[src/rtl/pipeline_ctrl_if.sv]
// Hazard/stall bundle between the pipeline datapath (master) and pipeline_ctrl (slave).
// Carries the stage register/hazard info in, stall/bubble/forward selects and perf counters out.
interface pipeline_ctrl_if;
  logic [4:0]  d_rs;
  logic [4:0]  d_rt;
  logic        d_use_rs;
  logic        d_use_rt;
  logic        e_wreg;
  logic        e_m2reg;
  logic [4:0]  e_rn;
  logic        m_wreg;
  logic        m_m2reg;
  logic [4:0]  m_rn;
  logic        m_mem_req;
  logic        dmem_ready;
  logic        e_mdu_start;

  logic        f_stall;
  logic        d_stall;
  logic        e_stall;
  logic        m_stall;
  logic        d_bubble;
  logic        e_bubble;
  logic        m_bubble;
  logic        w_bubble;
  logic [1:0]  fwd_a;
  logic [1:0]  fwd_b;
  logic        mdu_busy;
  logic [31:0] perf_stall_cycles;
  logic [31:0] perf_loaduse;

  modport master (
    output d_rs, d_rt, d_use_rs, d_use_rt,
    output e_wreg, e_m2reg, e_rn,
    output m_wreg, m_m2reg, m_rn,
    output m_mem_req, dmem_ready, e_mdu_start,
    input  f_stall, d_stall, e_stall, m_stall,
    input  d_bubble, e_bubble, m_bubble, w_bubble,
    input  fwd_a, fwd_b, mdu_busy,
    input  perf_stall_cycles, perf_loaduse
  );

  modport slave (
    input  d_rs, d_rt, d_use_rs, d_use_rt,
    input  e_wreg, e_m2reg, e_rn,
    input  m_wreg, m_m2reg, m_rn,
    input  m_mem_req, dmem_ready, e_mdu_start,
    output f_stall, d_stall, e_stall, m_stall,
    output d_bubble, e_bubble, m_bubble, w_bubble,
    output fwd_a, fwd_b, mdu_busy,
    output perf_stall_cycles, perf_loaduse
  );
endinterface

[src/rtl/pipeline_ctrl.sv]
// Five-stage pipeline hazard controller: load-use, data-memory wait and multi-cycle MDU stalls, plus forwarding selects.
// Optional performance counters are compiled in with `define PIPELINE_CTRL_PERF_EN.
//
// state    | meaning
// RUN      | normal flow; load-use stall is evaluated here only
// MEM_WAIT | data memory outstanding; F/D/E/M held, W gets a bubble
// MDU_WAIT | multi-cycle MDU running; F/D/E held, M gets a bubble
module pipeline_ctrl #(
  parameter int unsigned MDU_LAT = 32
) (
  input logic            clk,
  input logic            reset,
  pipeline_ctrl_if.slave pif
);

  typedef enum logic [1:0] {
    RUN      = 2'd0,
    MEM_WAIT = 2'd1,
    MDU_WAIT = 2'd2
  } state_t;

  localparam logic [7:0] MDU_LOAD = 8'(MDU_LAT - 1);

  state_t     state;
  state_t     state_nxt;
  logic [7:0] mdu_cnt;
  logic [7:0] mdu_cnt_nxt;
  logic       mem_miss;
  logic       load_use;

  logic f_stall, d_stall, e_stall, m_stall;
  logic d_bubble, e_bubble, m_bubble, w_bubble;

  function automatic logic [1:0] fwd_sel(
    input logic [4:0] src,
    input logic       e_wreg,
    input logic       e_m2reg,
    input logic [4:0] e_rn,
    input logic       m_wreg,
    input logic       m_m2reg,
    input logic [4:0] m_rn
  );
    logic [1:0] sel;
    sel = 2'd0;
    if (src == 5'd0) begin
      sel = 2'd0;
    end else if (e_wreg && !e_m2reg && (e_rn == src)) begin
      sel = 2'd1;
    end else if (m_wreg && (m_rn == src)) begin
      sel = m_m2reg ? 2'd3 : 2'd2;
    end
    return sel;
  endfunction

  always_comb begin
    mem_miss = pif.m_mem_req & ~pif.dmem_ready;
    load_use = pif.e_m2reg & (pif.e_rn != 5'd0) &
               ((pif.d_use_rs & (pif.e_rn == pif.d_rs)) |
                (pif.d_use_rt & (pif.e_rn == pif.d_rt)));
  end

  always_ff @(posedge clk) begin
    if (reset) begin
      state   <= RUN;
      mdu_cnt <= 8'd0;
    end else begin
      state   <= state_nxt;
      mdu_cnt <= mdu_cnt_nxt;
    end
  end

  // The MDU issue cycle itself is not stalled: the wait is the following
  // MDU_LAT cycles, so busy and the stalls line up exactly.
  always_comb begin
    state_nxt   = state;
    mdu_cnt_nxt = mdu_cnt;
    f_stall     = 1'b0;
    d_stall     = 1'b0;
    e_stall     = 1'b0;
    m_stall     = 1'b0;
    d_bubble    = 1'b0;
    e_bubble    = 1'b0;
    m_bubble    = 1'b0;
    w_bubble    = 1'b0;

    case (state)
      RUN: begin
        if (mem_miss) begin
          {f_stall, d_stall, e_stall, m_stall} = 4'b1111;
          w_bubble  = 1'b1;
          state_nxt = MEM_WAIT;
        end else if (pif.e_mdu_start) begin
          mdu_cnt_nxt = MDU_LOAD;
          state_nxt   = MDU_WAIT;
        end else if (load_use) begin
          f_stall  = 1'b1;
          d_stall  = 1'b1;
          e_bubble = 1'b1;
        end
      end

      MEM_WAIT: begin
        if (pif.dmem_ready) begin
          // Release cycle: a held MDU instruction issues now, as from RUN.
          if (pif.e_mdu_start) begin
            mdu_cnt_nxt = MDU_LOAD;
            state_nxt   = MDU_WAIT;
          end else begin
            state_nxt = RUN;
          end
        end else begin
          {f_stall, d_stall, e_stall, m_stall} = 4'b1111;
          w_bubble = 1'b1;
        end
      end

      MDU_WAIT: begin
        {f_stall, d_stall, e_stall} = 3'b111;
        m_bubble = 1'b1;
        if (mdu_cnt == 8'd0) begin
          state_nxt = mem_miss ? MEM_WAIT : RUN;
        end else begin
          mdu_cnt_nxt = mdu_cnt - 8'd1;
        end
      end

      default: begin
        state_nxt = RUN;
      end
    endcase

    if (reset) begin
      {f_stall, d_stall, e_stall, m_stall}     = 4'b0000;
      {d_bubble, e_bubble, m_bubble, w_bubble} = 4'b0000;
    end
  end

  assign pif.f_stall  = f_stall;
  assign pif.d_stall  = d_stall;
  assign pif.e_stall  = e_stall;
  assign pif.m_stall  = m_stall;
  assign pif.d_bubble = d_bubble;
  assign pif.e_bubble = e_bubble;
  assign pif.m_bubble = m_bubble;
  assign pif.w_bubble = w_bubble;
  assign pif.mdu_busy = (state == MDU_WAIT) & ~reset;

  assign pif.fwd_a = reset ? 2'd0 :
                     fwd_sel(pif.d_rs, pif.e_wreg, pif.e_m2reg, pif.e_rn,
                             pif.m_wreg, pif.m_m2reg, pif.m_rn);
  assign pif.fwd_b = reset ? 2'd0 :
                     fwd_sel(pif.d_rt, pif.e_wreg, pif.e_m2reg, pif.e_rn,
                             pif.m_wreg, pif.m_m2reg, pif.m_rn);

`ifdef PIPELINE_CTRL_PERF_EN
  logic [31:0] perf_stall_q;
  logic [31:0] perf_lu_q;

  // e_bubble is only ever raised by a load-use stall, so it marks those cycles.
  always_ff @(posedge clk) begin
    if (reset) begin
      perf_stall_q <= 32'd0;
      perf_lu_q    <= 32'd0;
    end else begin
      if (f_stall)  perf_stall_q <= perf_stall_q + 32'd1;
      if (e_bubble) perf_lu_q    <= perf_lu_q + 32'd1;
    end
  end

  assign pif.perf_stall_cycles = perf_stall_q;
  assign pif.perf_loaduse      = perf_lu_q;
`else
  assign pif.perf_stall_cycles = 32'd0;
  assign pif.perf_loaduse      = 32'd0;
`endif

endmodule

[src/flat_wrapper.sv]
// flat-port wrapper written by rule: the top's interface ports become plain ports
module pipeline_ctrl_flat 
#(
  parameter int unsigned MDU_LAT = 32
)
  (clk, reset, pif_d_rs, pif_d_rt, pif_d_use_rs, pif_d_use_rt, pif_e_wreg, pif_e_m2reg, pif_e_rn, pif_m_wreg, pif_m_m2reg, pif_m_rn, pif_m_mem_req, pif_dmem_ready, pif_e_mdu_start, pif_f_stall, pif_d_stall, pif_e_stall, pif_m_stall, pif_d_bubble, pif_e_bubble, pif_m_bubble, pif_w_bubble, pif_fwd_a, pif_fwd_b, pif_mdu_busy, pif_perf_stall_cycles, pif_perf_loaduse);
  pipeline_ctrl_if pif_i ();
  input logic clk;
  input logic reset;
  input wire logic [$bits(pif_i.d_rs)-1:0] pif_d_rs;
  input wire logic [$bits(pif_i.d_rt)-1:0] pif_d_rt;
  input wire logic [$bits(pif_i.d_use_rs)-1:0] pif_d_use_rs;
  input wire logic [$bits(pif_i.d_use_rt)-1:0] pif_d_use_rt;
  input wire logic [$bits(pif_i.e_wreg)-1:0] pif_e_wreg;
  input wire logic [$bits(pif_i.e_m2reg)-1:0] pif_e_m2reg;
  input wire logic [$bits(pif_i.e_rn)-1:0] pif_e_rn;
  input wire logic [$bits(pif_i.m_wreg)-1:0] pif_m_wreg;
  input wire logic [$bits(pif_i.m_m2reg)-1:0] pif_m_m2reg;
  input wire logic [$bits(pif_i.m_rn)-1:0] pif_m_rn;
  input wire logic [$bits(pif_i.m_mem_req)-1:0] pif_m_mem_req;
  input wire logic [$bits(pif_i.dmem_ready)-1:0] pif_dmem_ready;
  input wire logic [$bits(pif_i.e_mdu_start)-1:0] pif_e_mdu_start;
  output wire logic [$bits(pif_i.f_stall)-1:0] pif_f_stall;
  output wire logic [$bits(pif_i.d_stall)-1:0] pif_d_stall;
  output wire logic [$bits(pif_i.e_stall)-1:0] pif_e_stall;
  output wire logic [$bits(pif_i.m_stall)-1:0] pif_m_stall;
  output wire logic [$bits(pif_i.d_bubble)-1:0] pif_d_bubble;
  output wire logic [$bits(pif_i.e_bubble)-1:0] pif_e_bubble;
  output wire logic [$bits(pif_i.m_bubble)-1:0] pif_m_bubble;
  output wire logic [$bits(pif_i.w_bubble)-1:0] pif_w_bubble;
  output wire logic [$bits(pif_i.fwd_a)-1:0] pif_fwd_a;
  output wire logic [$bits(pif_i.fwd_b)-1:0] pif_fwd_b;
  output wire logic [$bits(pif_i.mdu_busy)-1:0] pif_mdu_busy;
  output wire logic [$bits(pif_i.perf_stall_cycles)-1:0] pif_perf_stall_cycles;
  output wire logic [$bits(pif_i.perf_loaduse)-1:0] pif_perf_loaduse;
  assign pif_i.d_rs = pif_d_rs;
  assign pif_i.d_rt = pif_d_rt;
  assign pif_i.d_use_rs = pif_d_use_rs;
  assign pif_i.d_use_rt = pif_d_use_rt;
  assign pif_i.e_wreg = pif_e_wreg;
  assign pif_i.e_m2reg = pif_e_m2reg;
  assign pif_i.e_rn = pif_e_rn;
  assign pif_i.m_wreg = pif_m_wreg;
  assign pif_i.m_m2reg = pif_m_m2reg;
  assign pif_i.m_rn = pif_m_rn;
  assign pif_i.m_mem_req = pif_m_mem_req;
  assign pif_i.dmem_ready = pif_dmem_ready;
  assign pif_i.e_mdu_start = pif_e_mdu_start;
  assign pif_f_stall = pif_i.f_stall;
  assign pif_d_stall = pif_i.d_stall;
  assign pif_e_stall = pif_i.e_stall;
  assign pif_m_stall = pif_i.m_stall;
  assign pif_d_bubble = pif_i.d_bubble;
  assign pif_e_bubble = pif_i.e_bubble;
  assign pif_m_bubble = pif_i.m_bubble;
  assign pif_w_bubble = pif_i.w_bubble;
  assign pif_fwd_a = pif_i.fwd_a;
  assign pif_fwd_b = pif_i.fwd_b;
  assign pif_mdu_busy = pif_i.mdu_busy;
  assign pif_perf_stall_cycles = pif_i.perf_stall_cycles;
  assign pif_perf_loaduse = pif_i.perf_loaduse;
  pipeline_ctrl #(.MDU_LAT(MDU_LAT)) u_core (.clk(clk), .reset(reset), .pif(pif_i));
endmodule
[config.mk]
export PLATFORM = ihp-sg13g2
export DESIGN_NAME = pipeline_ctrl_flat
export DESIGN_NICKNAME = d
export VERILOG_FILES = /design/src/rtl/pipeline_ctrl_if.sv /design/src/rtl/pipeline_ctrl.sv /design/src/flat_wrapper.sv
export SDC_FILE = /design/constraint.sdc
export NUM_CORES = 1
export LEC_CHECK = 0
export BUFFER_PORTS_ARGS = -buffer_cell sg13g2_buf_2
export CAP_MARGIN = 20
export CORE_MARGIN = 20
export CORE_UTILIZATION = 43
export DETAILED_ROUTE_END_ITERATION = 10
export PLACE_DENSITY = 0.87
export SLEW_MARGIN = 20
export SYNTH_ARGS = -nofsm -noshare
export SYNTH_HDL_FRONTEND = slang
export SYNTH_SLANG_ARGS = --single-unit
[constraint.sdc]
create_clock -name clk -period 1.2 [get_ports clk]
set_clock_uncertainty 0.05 [all_clocks]
set_input_delay 0.06 -clock clk [delete_from_list [all_inputs] [get_ports clk]]
set_output_delay 0.06 -clock clk [all_outputs]
set_load 0.01 [all_outputs]
======== After elaboration in Yosys (flattened, before gate mapping) ========
Index checks and enable logic that the tools add are counted.
storage, ports and cells
  input port bits ......................... 31
  output and inout port bits .............. 77
  flip-flop bits (word level) ............. 10
operators by class
  multiplexer cells ....................... 37
  bitwise logic cells ..................... 9
  equal/unequal tests ..................... 11
  add/subtract/negate cells ............... 1
  reductions and logical operators ........ 14
operator list
  operator                                                                  number
  8-bit 2-to-1 mux                                                          4
  2-bit 2-to-1 mux                                                          13
  8-bit one-hot mux with 3 select lines                                     1
  5-bit equality test                                                       4
  1-bit 2-to-1 mux                                                          15
  5-bit logical NOT                                                         2
  8-bit logical NOT                                                         1
  8-bit by 1-bit subtractor with 8-bit output (second input constant)       1
  1-bit bitwise AND                                                         6
  2-bit inequality test (second input constant)                             3
  1-bit one-hot mux with 3 select lines                                     2
  2-bit one-hot mux with 3 select lines                                     1
  1-bit logical AND                                                         5
  5-bit nonzero test                                                        1
  4-bit AND reduction                                                       1
  3-bit by 2-bit inequality test with 1-bit output (second input constant)  1
  3-bit AND reduction                                                       1
  3-bit nonzero test                                                        1
  2-bit by 1-bit equality test with 1-bit output (second input constant)    1
  2-bit equality test (second input constant)                               1
  2-bit logical NOT                                                         1
  2-bit by 1-bit inequality test with 1-bit output (second input constant)  1
  1-bit inverter                                                            2
  1-bit one-hot mux with 2 select lines                                     1
  2 further kinds                                                           2

======== Longest topological paths before layout ========
Gate-level depths: netlist of the first run.
  depth after elaboration ................. 9
  depth in mapped cells ................... 6
  depth with buffers taken out ............ 5

======== Worst setup path after synthesis of the first run ========
Ideal clock, no wire load.
  kind .................................... reg2reg
  from .................................... register u_core.mdu_cnt[0]
  to ...................................... register u_core.mdu_cnt[5]
  data arrival time ....................... 900 ps
  path slack .............................. 124 ps
  data required time ...................... 1024 ps
  cell stages (with the launch flop) ...... 7
  path buffers ............................ 1
  period minus slack after synthesis ...... 1076 ps
  path through ............................ dfrbpq_1 > or4_1 > nor4_2 > o21ai_1 > buf_4 > a22oi_1 > a21oi_2
between the ends
  longest elaborated chain between the ends .. 3
RTL lines
  element                                                                           RTL line                                    source
  from (decl)                                                                       pipeline_ctrl.sv:26                         logic [7:0] mdu_cnt;
  from (signal assigned)                                                            pipeline_ctrl.sv:68                         mdu_cnt <= mdu_cnt_nxt;
  8-bit by 1-bit subtractor with 8-bit output or 8-bit logical NOT (tied branches)  pipeline_ctrl.sv:123, pipeline_ctrl.sv:120
  8-bit 2-to-1 mux or 2-bit inequality test (tied branches)                         n/a
  8-bit one-hot mux with 3 select lines or 4-bit AND reduction (tied branches)      n/a
Several ways; a longest one is shown, not always the timed one. The select of a mux whose other input is x is not followed.
A chain may end at the register's enable or synchronous reset.

======== Worst setup path after layout of the first run ========
  from .................................... register u_core.mdu_cnt[3]
  to ...................................... register u_core.mdu_cnt[5]
Same word-level chain as after synthesis.

==> impl_metrics.ini, run 1 <==
[outcome]
status = finished clean

[floorplan]
core-area_um2 = 4830
rows = 18
die_h_um = 111
fp.dieW_um = 111
start_util_pct = 45.2
io_pins = 108
nWellTaps = 0
die_area_um2 = 12400

[timing]
period_share_pct = 95.7
drv_fanout = 0
finalHoldViolations = 0
worst_pin_slew_ps = 215
relSlewSlack_pct = 91.4
min_period_ps = 1150
setup_viol = 0
rsz0062_at_grt = no
slew_viol_final = 0
fin_hold_ws_ps = 121
maxClockFrequency_ghz = 0.870
fin_tns_setup_ps = 0

[synthesis]
netlist_area_um2 = 2180
yosys_warnings = 1
syn_inst = 195
avgSynthCellArea_um2 = 11.2
synth_flop_cell = dfrbpq_1
yosys_register_bits = 10
synth_cell_types = 34
yosysSeqAreaShare_pct = 22.4

[power_and_ir_drop]
power_density_nw_per_um2 = 361
ir_worst_vdd_v = 0.00225
p_leak_nw = 141

[placed_design]
io_buffers = 42
place_hpwl_um = 4980
place_area_um2 = 2610
place.gp.congestion = 0.569

[detailed_routing]
wl_metal4_um = 47
vias = 1106
top_layer = Metal4
route.detailed.wl_per_inst_um = 22.5
metal3_length_um = 2340
route.detailed.drc = 0
wirelength_um = 5630
drt_iter0_markers = 29
wl_metal2_um = 3240
final_antenna_net_count = 0
via_per_inst = 4.42
firstDrtPassIters = 4

[worst_setup_path]
reg2regPathDepth = 6
max_stage_delay_ps = 250
setup.worst_path.start_class = flop
cp.required_ps = 1200
crit_buf_inv = 1
crit_family = simple AND/OR/NAND/NOR gates
critPathKind = flop to flop
cp.arrival_ps = 1150
crit_path_end_kind = flop
cp.depth = 6
crit_slowest_cell = or4_1
r2r_setup_slack_ps = 50
crit_chain = or4_1 > nor4_2 > o21ai_1 > buf_1 > a22oi_1 > a21oi_2
cp_max_fo = 4

[job]
cap_violations = 0

[cts]
clk_pin_slew_ps = 40
cts_root_buf = buf_4
h-tree-depth = 1
clock_latency_ps = 170
cts_tree = done
cts_sinks = 10
cts.path.max_buffers = 2
numCtsBuffers = 3

[layout]
drive_gt1_share_pct = 22.4
areaGrowthSynthToFinish_pct = 23.8
final_area_um2 = 2700
mostFrequentLayoutCells = tielo, buf_2, xor2_1, inv_1, a21oi_1
nFillCells = 290
nets = 283
n_antenna_cell = 0
seq_area_um2 = 492
final_common_cell = tielo
multi_input_area_um2 = 1110

[hold_path]
worstHoldPathCells = 5
hp-class = input pin to flop

[global_route]
overflow = 0
grt_pass1_wl_um = 8160
grt_max_degree = 9
antenna_found_initial = 0
first_global_vias = 1142
grtUsageTotal_pct = 6.11
[through the flow]
stage,utilization [%],power (mW),worst slack (ps),std cells
after floorplan,-,0.741,124,268
after detailed placement,54.1,0.792,8.45,245
after global routing,55.9,1.02,4.75,250
after CTS,55.4,0.957,9.31,249
final,55.9,0.975,51.1,250
after global placement,54.1,0.783,65.1,245
[cells in the mapped netlist (2+ instances only)]
cell | count | area share, %
nor2b_1 | 7 | 2.9
nand4_1 | 2 | 1.0
o21ai_1 | 9 | 3.7
nor3_1 | 10 | 4.2
xnor2_1 | 3 | 2.0
inv_1 | 13 | 3.2
or2_1 | 2 | 0.83
buf_1 | 69 | 23
and3_1 | 3 | 1.7
nor4_1 | 6 | 3.0
nor2_1 | 9 | 3.0
xor2_1 | 18 | 12
nand2_1 | 3 | 1.0
nand3b_1 | 2 | 1.2
dfrbpq_1 | 10 | 22
a21oi_1 | 11 | 4.6
[path summary, 6_finish.rpt]
kind / start / endpoint
max: u_core.mdu_cnt[3] / u_core.mdu_cnt[5]
max reg2reg: u_core.mdu_cnt[3] / u_core.mdu_cnt[5]
min: pif_m_mem_req / u_core.state[0]
min reg2reg: u_core.mdu_cnt[7] / u_core.mdu_cnt[7]
[worst register-to-register path, stage by stage (launching register included)]
cell	delay, ps
dfrbpq_1	190
or4_1	250
nor4_2	140
o21ai_1	120
buf_1	100
a22oi_1	110
a21oi_2	80
[flip-flops by register name (all words and copies together) (netlist names)]
signal and count:
u_core.mdu_cnt 8, u_core.state 2
[layout make-up]
cell class              instances  area share (%)
clock buffers                   3            1.61
flip-flops and latches         10            18.2
multi-input cells             100            41.0
inverters                      13            2.62
tie cells                      75            20.1
repair buffers                 49            16.5
[repair_timing]
action / 4_1_cts / 5_1_grt
pin swaps: 0 / 2
endpoints found under the setup margin: 1 / 9
resized for setup: 1 / 4
setup buffers: 0 / 1
hold buffers: 1 / 0
endpoints found under the hold margin: 1 / 0
[layer usage]
layer / vias to the layer above / GRT usage [%]
Metal1: 614 / -
Metal2: 482 / 16.2
Metal3: 10 / 9.20
Metal4: 0 / 0
Metal5: - / 0
[power breakdown]
group,internal (mW),total (mW),switching [mW]
sequential,0.491,0.509,0.0180
clock,0.0917,0.164,0.0724
combinational,0.120,0.302,0.182
total,0.703,0.975,0.272
[logic make-up after synthesis]
kind of cell / share of synthesized area, %
DFF: 22.4
and+or+nand+nor: 25.4
xor gates and xnor gates: 14.0
other: 0.665
buffers and inverters: 26.9
AOI/OAI and AO/OA: 10.7
(Power assumes the default switching activity.)
==> inputs of run 2 (changes only) <==
--- a/config.mk
+++ b/config.mk
@@ -10,6 +10,7 @@
 export CORE_MARGIN = 20
 export CORE_UTILIZATION = 43
 export DETAILED_ROUTE_END_ITERATION = 10
+export GPL_TIMING_DRIVEN = 0
 export PLACE_DENSITY = 0.87
 export SLEW_MARGIN = 20
 export SYNTH_ARGS = -nofsm -noshare
==> run 2 against run 1 <==
Clock power is essentially flat. Power increased by 5.8%. Critical path depth shrank 1. Clock-buffer cell count stayed put. Non-clock buffer count is 68 higher. Register-to-register slack improved by 20 ps. Cell count increased by 27%. Utilization rose by 11 points. Setup slack better by 18 ps. Sequential power increased by 1%. Global-route usage increased by 0.23 points. Flip-flop and latch count did not move.
==> impl_metrics.ini, run 2 (synthesis results as in run 1) <==
[outcome]
status = finished clean

[layout]
largest_register_ff_count = 8
nFillCells = 271
final_common_cell = buf_1
seq_area_um2 = 495
reg_top3 = u_core.mdu_cnt: 8 flops, u_core.state: 2 flops
nets = 351
n_antenna_cell = 0
drive_gt1_share_pct = 18.6
multi_input_area_um2 = 1110
final_area_um2 = 3220
mostFrequentLayoutCells = buf_1, tielo, buf_2, xor2_1, inv_1
areaGrowthSynthToFinish_pct = 47.3
top_register = u_core.mdu_cnt

[timing]
setup_viol = 0
finalHoldViolations = 0
min_period_ps = 1130
maxClockFrequency_ghz = 0.884
slew_viol_final = 0
period_share_pct = 94.2
drv_fanout = 0
relSlewSlack_pct = 91.2
worst_pin_slew_ps = 222

[detailed_routing]
via_per_inst = 4.02
final_antenna_net_count = 0
firstDrtPassIters = 4
wirelength_um = 5880
wl_metal4_um = 69
wl_metal2_um = 3340
route.detailed.drc = 0
drt_iter0_markers = 60
metal3_length_um = 2460
route.detailed.wl_per_inst_um = 18.5
vias = 1279

[power_and_ir_drop]
p_leak_nw = 114
ir_worst_vdd_v = 0.00342
finalPower_mw = 1.03
power_density_nw_per_um2 = 321

[worst_setup_path]
max_stage_delay_ps = 230
r2r-start = u_core.mdu_cnt[0]
crit_buf_inv = 0
cp.required_ps = 1180
r2r_setup_slack_ps = 70
setup.worst_path.start_class = flop
crit_slowest_cell = dfrbpq_1
crit_path_end_kind = flop
cp.arrival_ps = 1110
critPathKind = flop to flop
crit_chain = or4_1 > nand2b_2 > nor3_2 > a21oi_2 > nor3_1
worstSetupEndpoint = u_core.state[0]
cp_max_fo = 7
cp.depth = 5
startpoint = u_core.mdu_cnt[0]
reg2regPathDepth = 5
timing.rr.end = u_core.state[0]
crit_family = simple AND/OR/NAND/NOR gates

[global_route]
antenna_found_initial = 0
grt_pass1_wl_um = 8480
overflow = 0
grtUsageTotal_pct = 6.34
grt_max_degree = 9
first_global_vias = 1268

[cts]
cts_tree = done
cts_root_buf = buf_4
numCtsBuffers = 3
clk_pin_slew_ps = 40
h-tree-depth = 1
cts_sinks = 10
clock_latency_ps = 170
cts.path.max_buffers = 2

[placed_design]
io_buffers = 42
place_hpwl_um = 5260
place.gp.congestion = 0.569
place_area_um2 = 3110

[hold_path]
hold_start = pif_m_mem_req
hp-class = input pin to flop

[job]
cap_violations = 0

[floorplan]
rows = 18
fp.dieW_um = 111
start_util_pct = 45.2
core-area_um2 = 4830
nWellTaps = 0
io_pins = 108
die_h_um = 111
die_area_um2 = 12400
-- run 2: cell types whose count changed in the layout (fill, tap and decap cells not counted), sizes merged --
cell,previous run,this run
buf,51,119
-- run 2: final cells by class --
cell class              instances  area share (%)
flip-flops and latches         10            15.4
clock buffers                   3            1.35
plain buffers                  70            16.0
inverters                      13            2.20
multi-input cells             100            34.6
repair buffers                 47            13.5
tie cells                      75            16.9
-- run 2: per-layer routing --
metal / global-route usage (%) / vias to the layer above / share of wire (%)
Metal5: 0 / - / 0
Metal4: 0 / 0 / 1.2
Metal3: 9.81 / 14 / 42
Metal2: 16.4 / 515 / 57
Metal1: - / 750 / -
-- run 2: worst min path at each step --
stage | endpoint | slack, ps | cells past startpoint
after floorplan | u_core.state[0] | 70 | 1
after global placement | u_core.state[0] | 170 | 2
after detailed placement | u_core.state[0] | 160 | 2
after CTS | u_core.mdu_cnt[5] | 110 | 3
after global routing | u_core.state[0] | 140 | 5
final | u_core.state[0] | 120 | 5
-- run 2: worst min-delay path: cells and delay by family --
| family | cells | cell delay (ps) |
|---|---|---|
| AND/OR/NAND/NOR | 2 | 80 |
| AO/OA/AOI/OAI | 1 | 60 |
| buffers and inverters | 2 | 110 |
-- run 2: report_power, final --
part           internal (mW)  switching [mW]  total (mW)
combinational          0.160           0.191       0.351
clock                 0.0918          0.0750       0.167
sequential             0.492          0.0215       0.514
total                  0.744           0.287        1.03
-- run 2: repair_timing --
action,4_1_cts,5_1_grt
hold endpoints to repair,1,0
endpoints found under the setup margin,1,3
pin swaps,0,2
resized for setup,1,7
setup buffers,0,2
hold buffers,1,0
-- run 2: metrics by stage --
stage               cells  setup TNS, ps  util (%)  worst slack (ps)  hold slack (ps)
finish                318              0      66.5              69.4              120
global placement      310              0      64.0              64.0              167
global route          318          -9.31      66.5             -9.31              136
CTS                   316              0      65.6              9.86              115
floorplan             268              0         -               124             68.1
detailed placement    312              0      64.3              53.7              164
==> inputs of run 3 (changes only) <==
--- a/config.mk
+++ b/config.mk
@@ -5,13 +5,15 @@
 export SDC_FILE = /design/constraint.sdc
 export NUM_CORES = 1
 export LEC_CHECK = 0
-export BUFFER_PORTS_ARGS = -buffer_cell sg13g2_buf_2
+export ABC_AREA = 1
 export CAP_MARGIN = 20
 export CORE_MARGIN = 20
-export CORE_UTILIZATION = 43
+export CORE_UTILIZATION = 55
 export DETAILED_ROUTE_END_ITERATION = 10
+export DONT_BUFFER_PORTS = 1
 export GPL_TIMING_DRIVEN = 0
-export PLACE_DENSITY = 0.87
+export PLACE_DENSITY = 0.75
+export SKIP_CTS_REPAIR_TIMING = 1
 export SLEW_MARGIN = 20
 export SYNTH_ARGS = -nofsm -noshare
 export SYNTH_HDL_FRONTEND = slang
==> run 3 against run 2 <==
Synthesized cell count rose by 21%. The run now ends with negative setup slack unresolved. Largest power group unchanged. Setup slack worse by 200 ps. Design area down 7.3%. Highest routed layer unchanged. Clock power down 32%. Critical path depth increased by 5.
==> impl_metrics.ini, run 3 <==
[worst_setup_path]
cp_max_fo = 8
crit_path_end_kind = flop
cp.required_ps = 1190
crit_buf_inv = 1
crit_chain = nor2_2 > nand3_1 > nor3_2 > nand3_1 > nand2_1 > o21ai_1 > buf_4 > nand2_2 > nand2_2 > nor2b_2
max_stage_delay_ps = 200
setup.worst_path.start_class = flop
cp.arrival_ps = 1320
critPathKind = flop to flop
crit_slowest_cell = dfrbpq_2
crit_family = simple AND/OR/NAND/NOR gates

[cts]
h-tree-depth = 1
clock_latency_ps = 150
cts_sinks = 10
cts_tree = done
cts.path.max_buffers = 2
clk_pin_slew_ps = 50
cts_root_buf = buf_2
numCtsBuffers = 3

[synthesis]
synth.most_common_cell = buf_1
yosysSeqAreaShare_pct = 20.9
synthTopCellsByCount = buf_1, nor2_1, inv_1
yosys_register_bits = 10
synth_top_area_share_pct = 21.4
netlist_area_um2 = 2340
synth_flop_cell = dfrbpq_1
synth_area_leaders = buf_1, dfrbpq_1, nor2_1
yosys_warnings = 1
syn_inst = 235
yosys.area.top_type = buf_1
synth_cell_types = 24
avgSynthCellArea_um2 = 9.95

[detailed_routing]
via_per_inst = 4.00
final_antenna_net_count = 0
route.detailed.wl_per_inst_um = 18.6
vias = 1271
metal3_length_um = 2710
firstDrtPassIters = 4
wirelength_um = 5910
drt_iter0_markers = 51
wl_metal4_um = 84
route.detailed.drc = 0
wl_metal2_um = 3120

[layout]
mostFrequentLayoutCells = buf_1, tielo, nor2_1, inv_1, nand2_1
multi_input_area_um2 = 1200
final_common_cell = buf_1
n_antenna_cell = 0
areaGrowthSynthToFinish_pct = 27.4
reg_top3 = u_core.mdu_cnt: 8 flops, u_core.state: 2 flops
nets = 351
drive_gt1_share_pct = 7.55
fin_cells = 318
seq_area_um2 = 495
nFillCells = 230
top_register = u_core.mdu_cnt
final_area_um2 = 2980
largest_register_ff_count = 8

[placed_design]
io_buffers = 0
place_hpwl_um = 5360
pre_cts_slack_ps = -114
place_area_um2 = 2880
place.gp.congestion = 0.563
placed_cells = 309

[outcome]
violations = negative setup slack
status = finished, violations left

[floorplan]
fp.dieW_um = 105
start_util_pct = 59.7
die_area_um2 = 11100
nWellTaps = 0
core-area_um2 = 3920
io_pins = 108
die_h_um = 105
rows = 16

[timing]
drv_fanout = 0
fin_ws_ps = -128
setup_viol = 9
fin_tns_setup_ps = -894
maxClockFrequency_ghz = 0.753
worst_pin_slew_ps = 189
period_share_pct = 111
rsz0062_at_grt = yes
min_period_ps = 1330
relSlewSlack_pct = 92.4
slew_viol_final = 0
finalHoldViolations = 0

[global_route]
grtUsageTotal_pct = 7.31
overflow = 0
grt_pass1_wl_um = 8720
antenna_found_initial = 0
grt_max_degree = 9
first_global_vias = 1337

[job]
cap_violations = 0

[power_and_ir_drop]
power_density_nw_per_um2 = 404
ir_worst_vdd_v = 0.00771
finalPower_mw = 1.20
p_leak_nw = 64.6

[hold_path]
hp-class = input pin to flop
## run 3: power breakdown
| group | internal [mW] | switching (mW) |
|---|---|---|
| clock network | 0.0496 | 0.0632 |
| registers | 0.550 | 0.0314 |
| logic | 0.218 | 0.291 |
## run 3: metal layers
| metal | share of wire [%] | global-route usage, % |
|---|---|---|
| Metal5 | 0 | 0 |
| Metal4 | 1.4 | 0 |
| Metal3 | 46 | 11.9 |
| Metal2 | 53 | 18.2 |
## run 3: worst paths after layout
| kind | start | to | slack, ps | cells past startpoint |
|---|---|---|---|---|
| min | pif_dmem_ready | u_core.state[0] | 30 | 3 |
| min reg2reg | u_core.mdu_cnt[2] | u_core.mdu_cnt[2] | 260 | 2 |
| max | u_core.mdu_cnt[0] | u_core.mdu_cnt[6] | -130 | 10 |
| max reg2reg | u_core.mdu_cnt[0] | u_core.mdu_cnt[6] | -130 | 10 |
## run 3: worst register-to-register path, delay by kind of cell, from the launching register on
kind / cells / stage delay (ps)
DFF: 1 / 200
and+or+nand+nor: 8 / 790
AOI/OAI and AO/OA: 1 / 60
buffers and inverters: 1 / 100
## run 3: logic make-up after synthesis
family	share of synthesized area, %
compound gates	5.58
flops	20.9
xor+xnor	8.07
buf+inv	27.9
simple gates	36.9
other cells	0.621
## run 3: layout make-up
| class | count | area share, % |
|---|---|---|
| flip-flops and latches | 10 | 16.6 |
| multi-input cells | 128 | 40.1 |
| tie cells | 75 | 18.3 |
| inverters | 25 | 4.69 |
| clock buffers | 3 | 0.914 |
| repair buffers | 7 | 2.07 |
| plain buffers | 70 | 17.3 |
## run 3: stage by stage
stage / util, % / hold slack [ps]
after global routing: 76.0 / 30.7
after CTS: 74.1 / -12.3
final: 76.0 / 29.4
after global placement: 73.2 / 188
after detailed placement: 73.4 / 161
after floorplan: - / 171
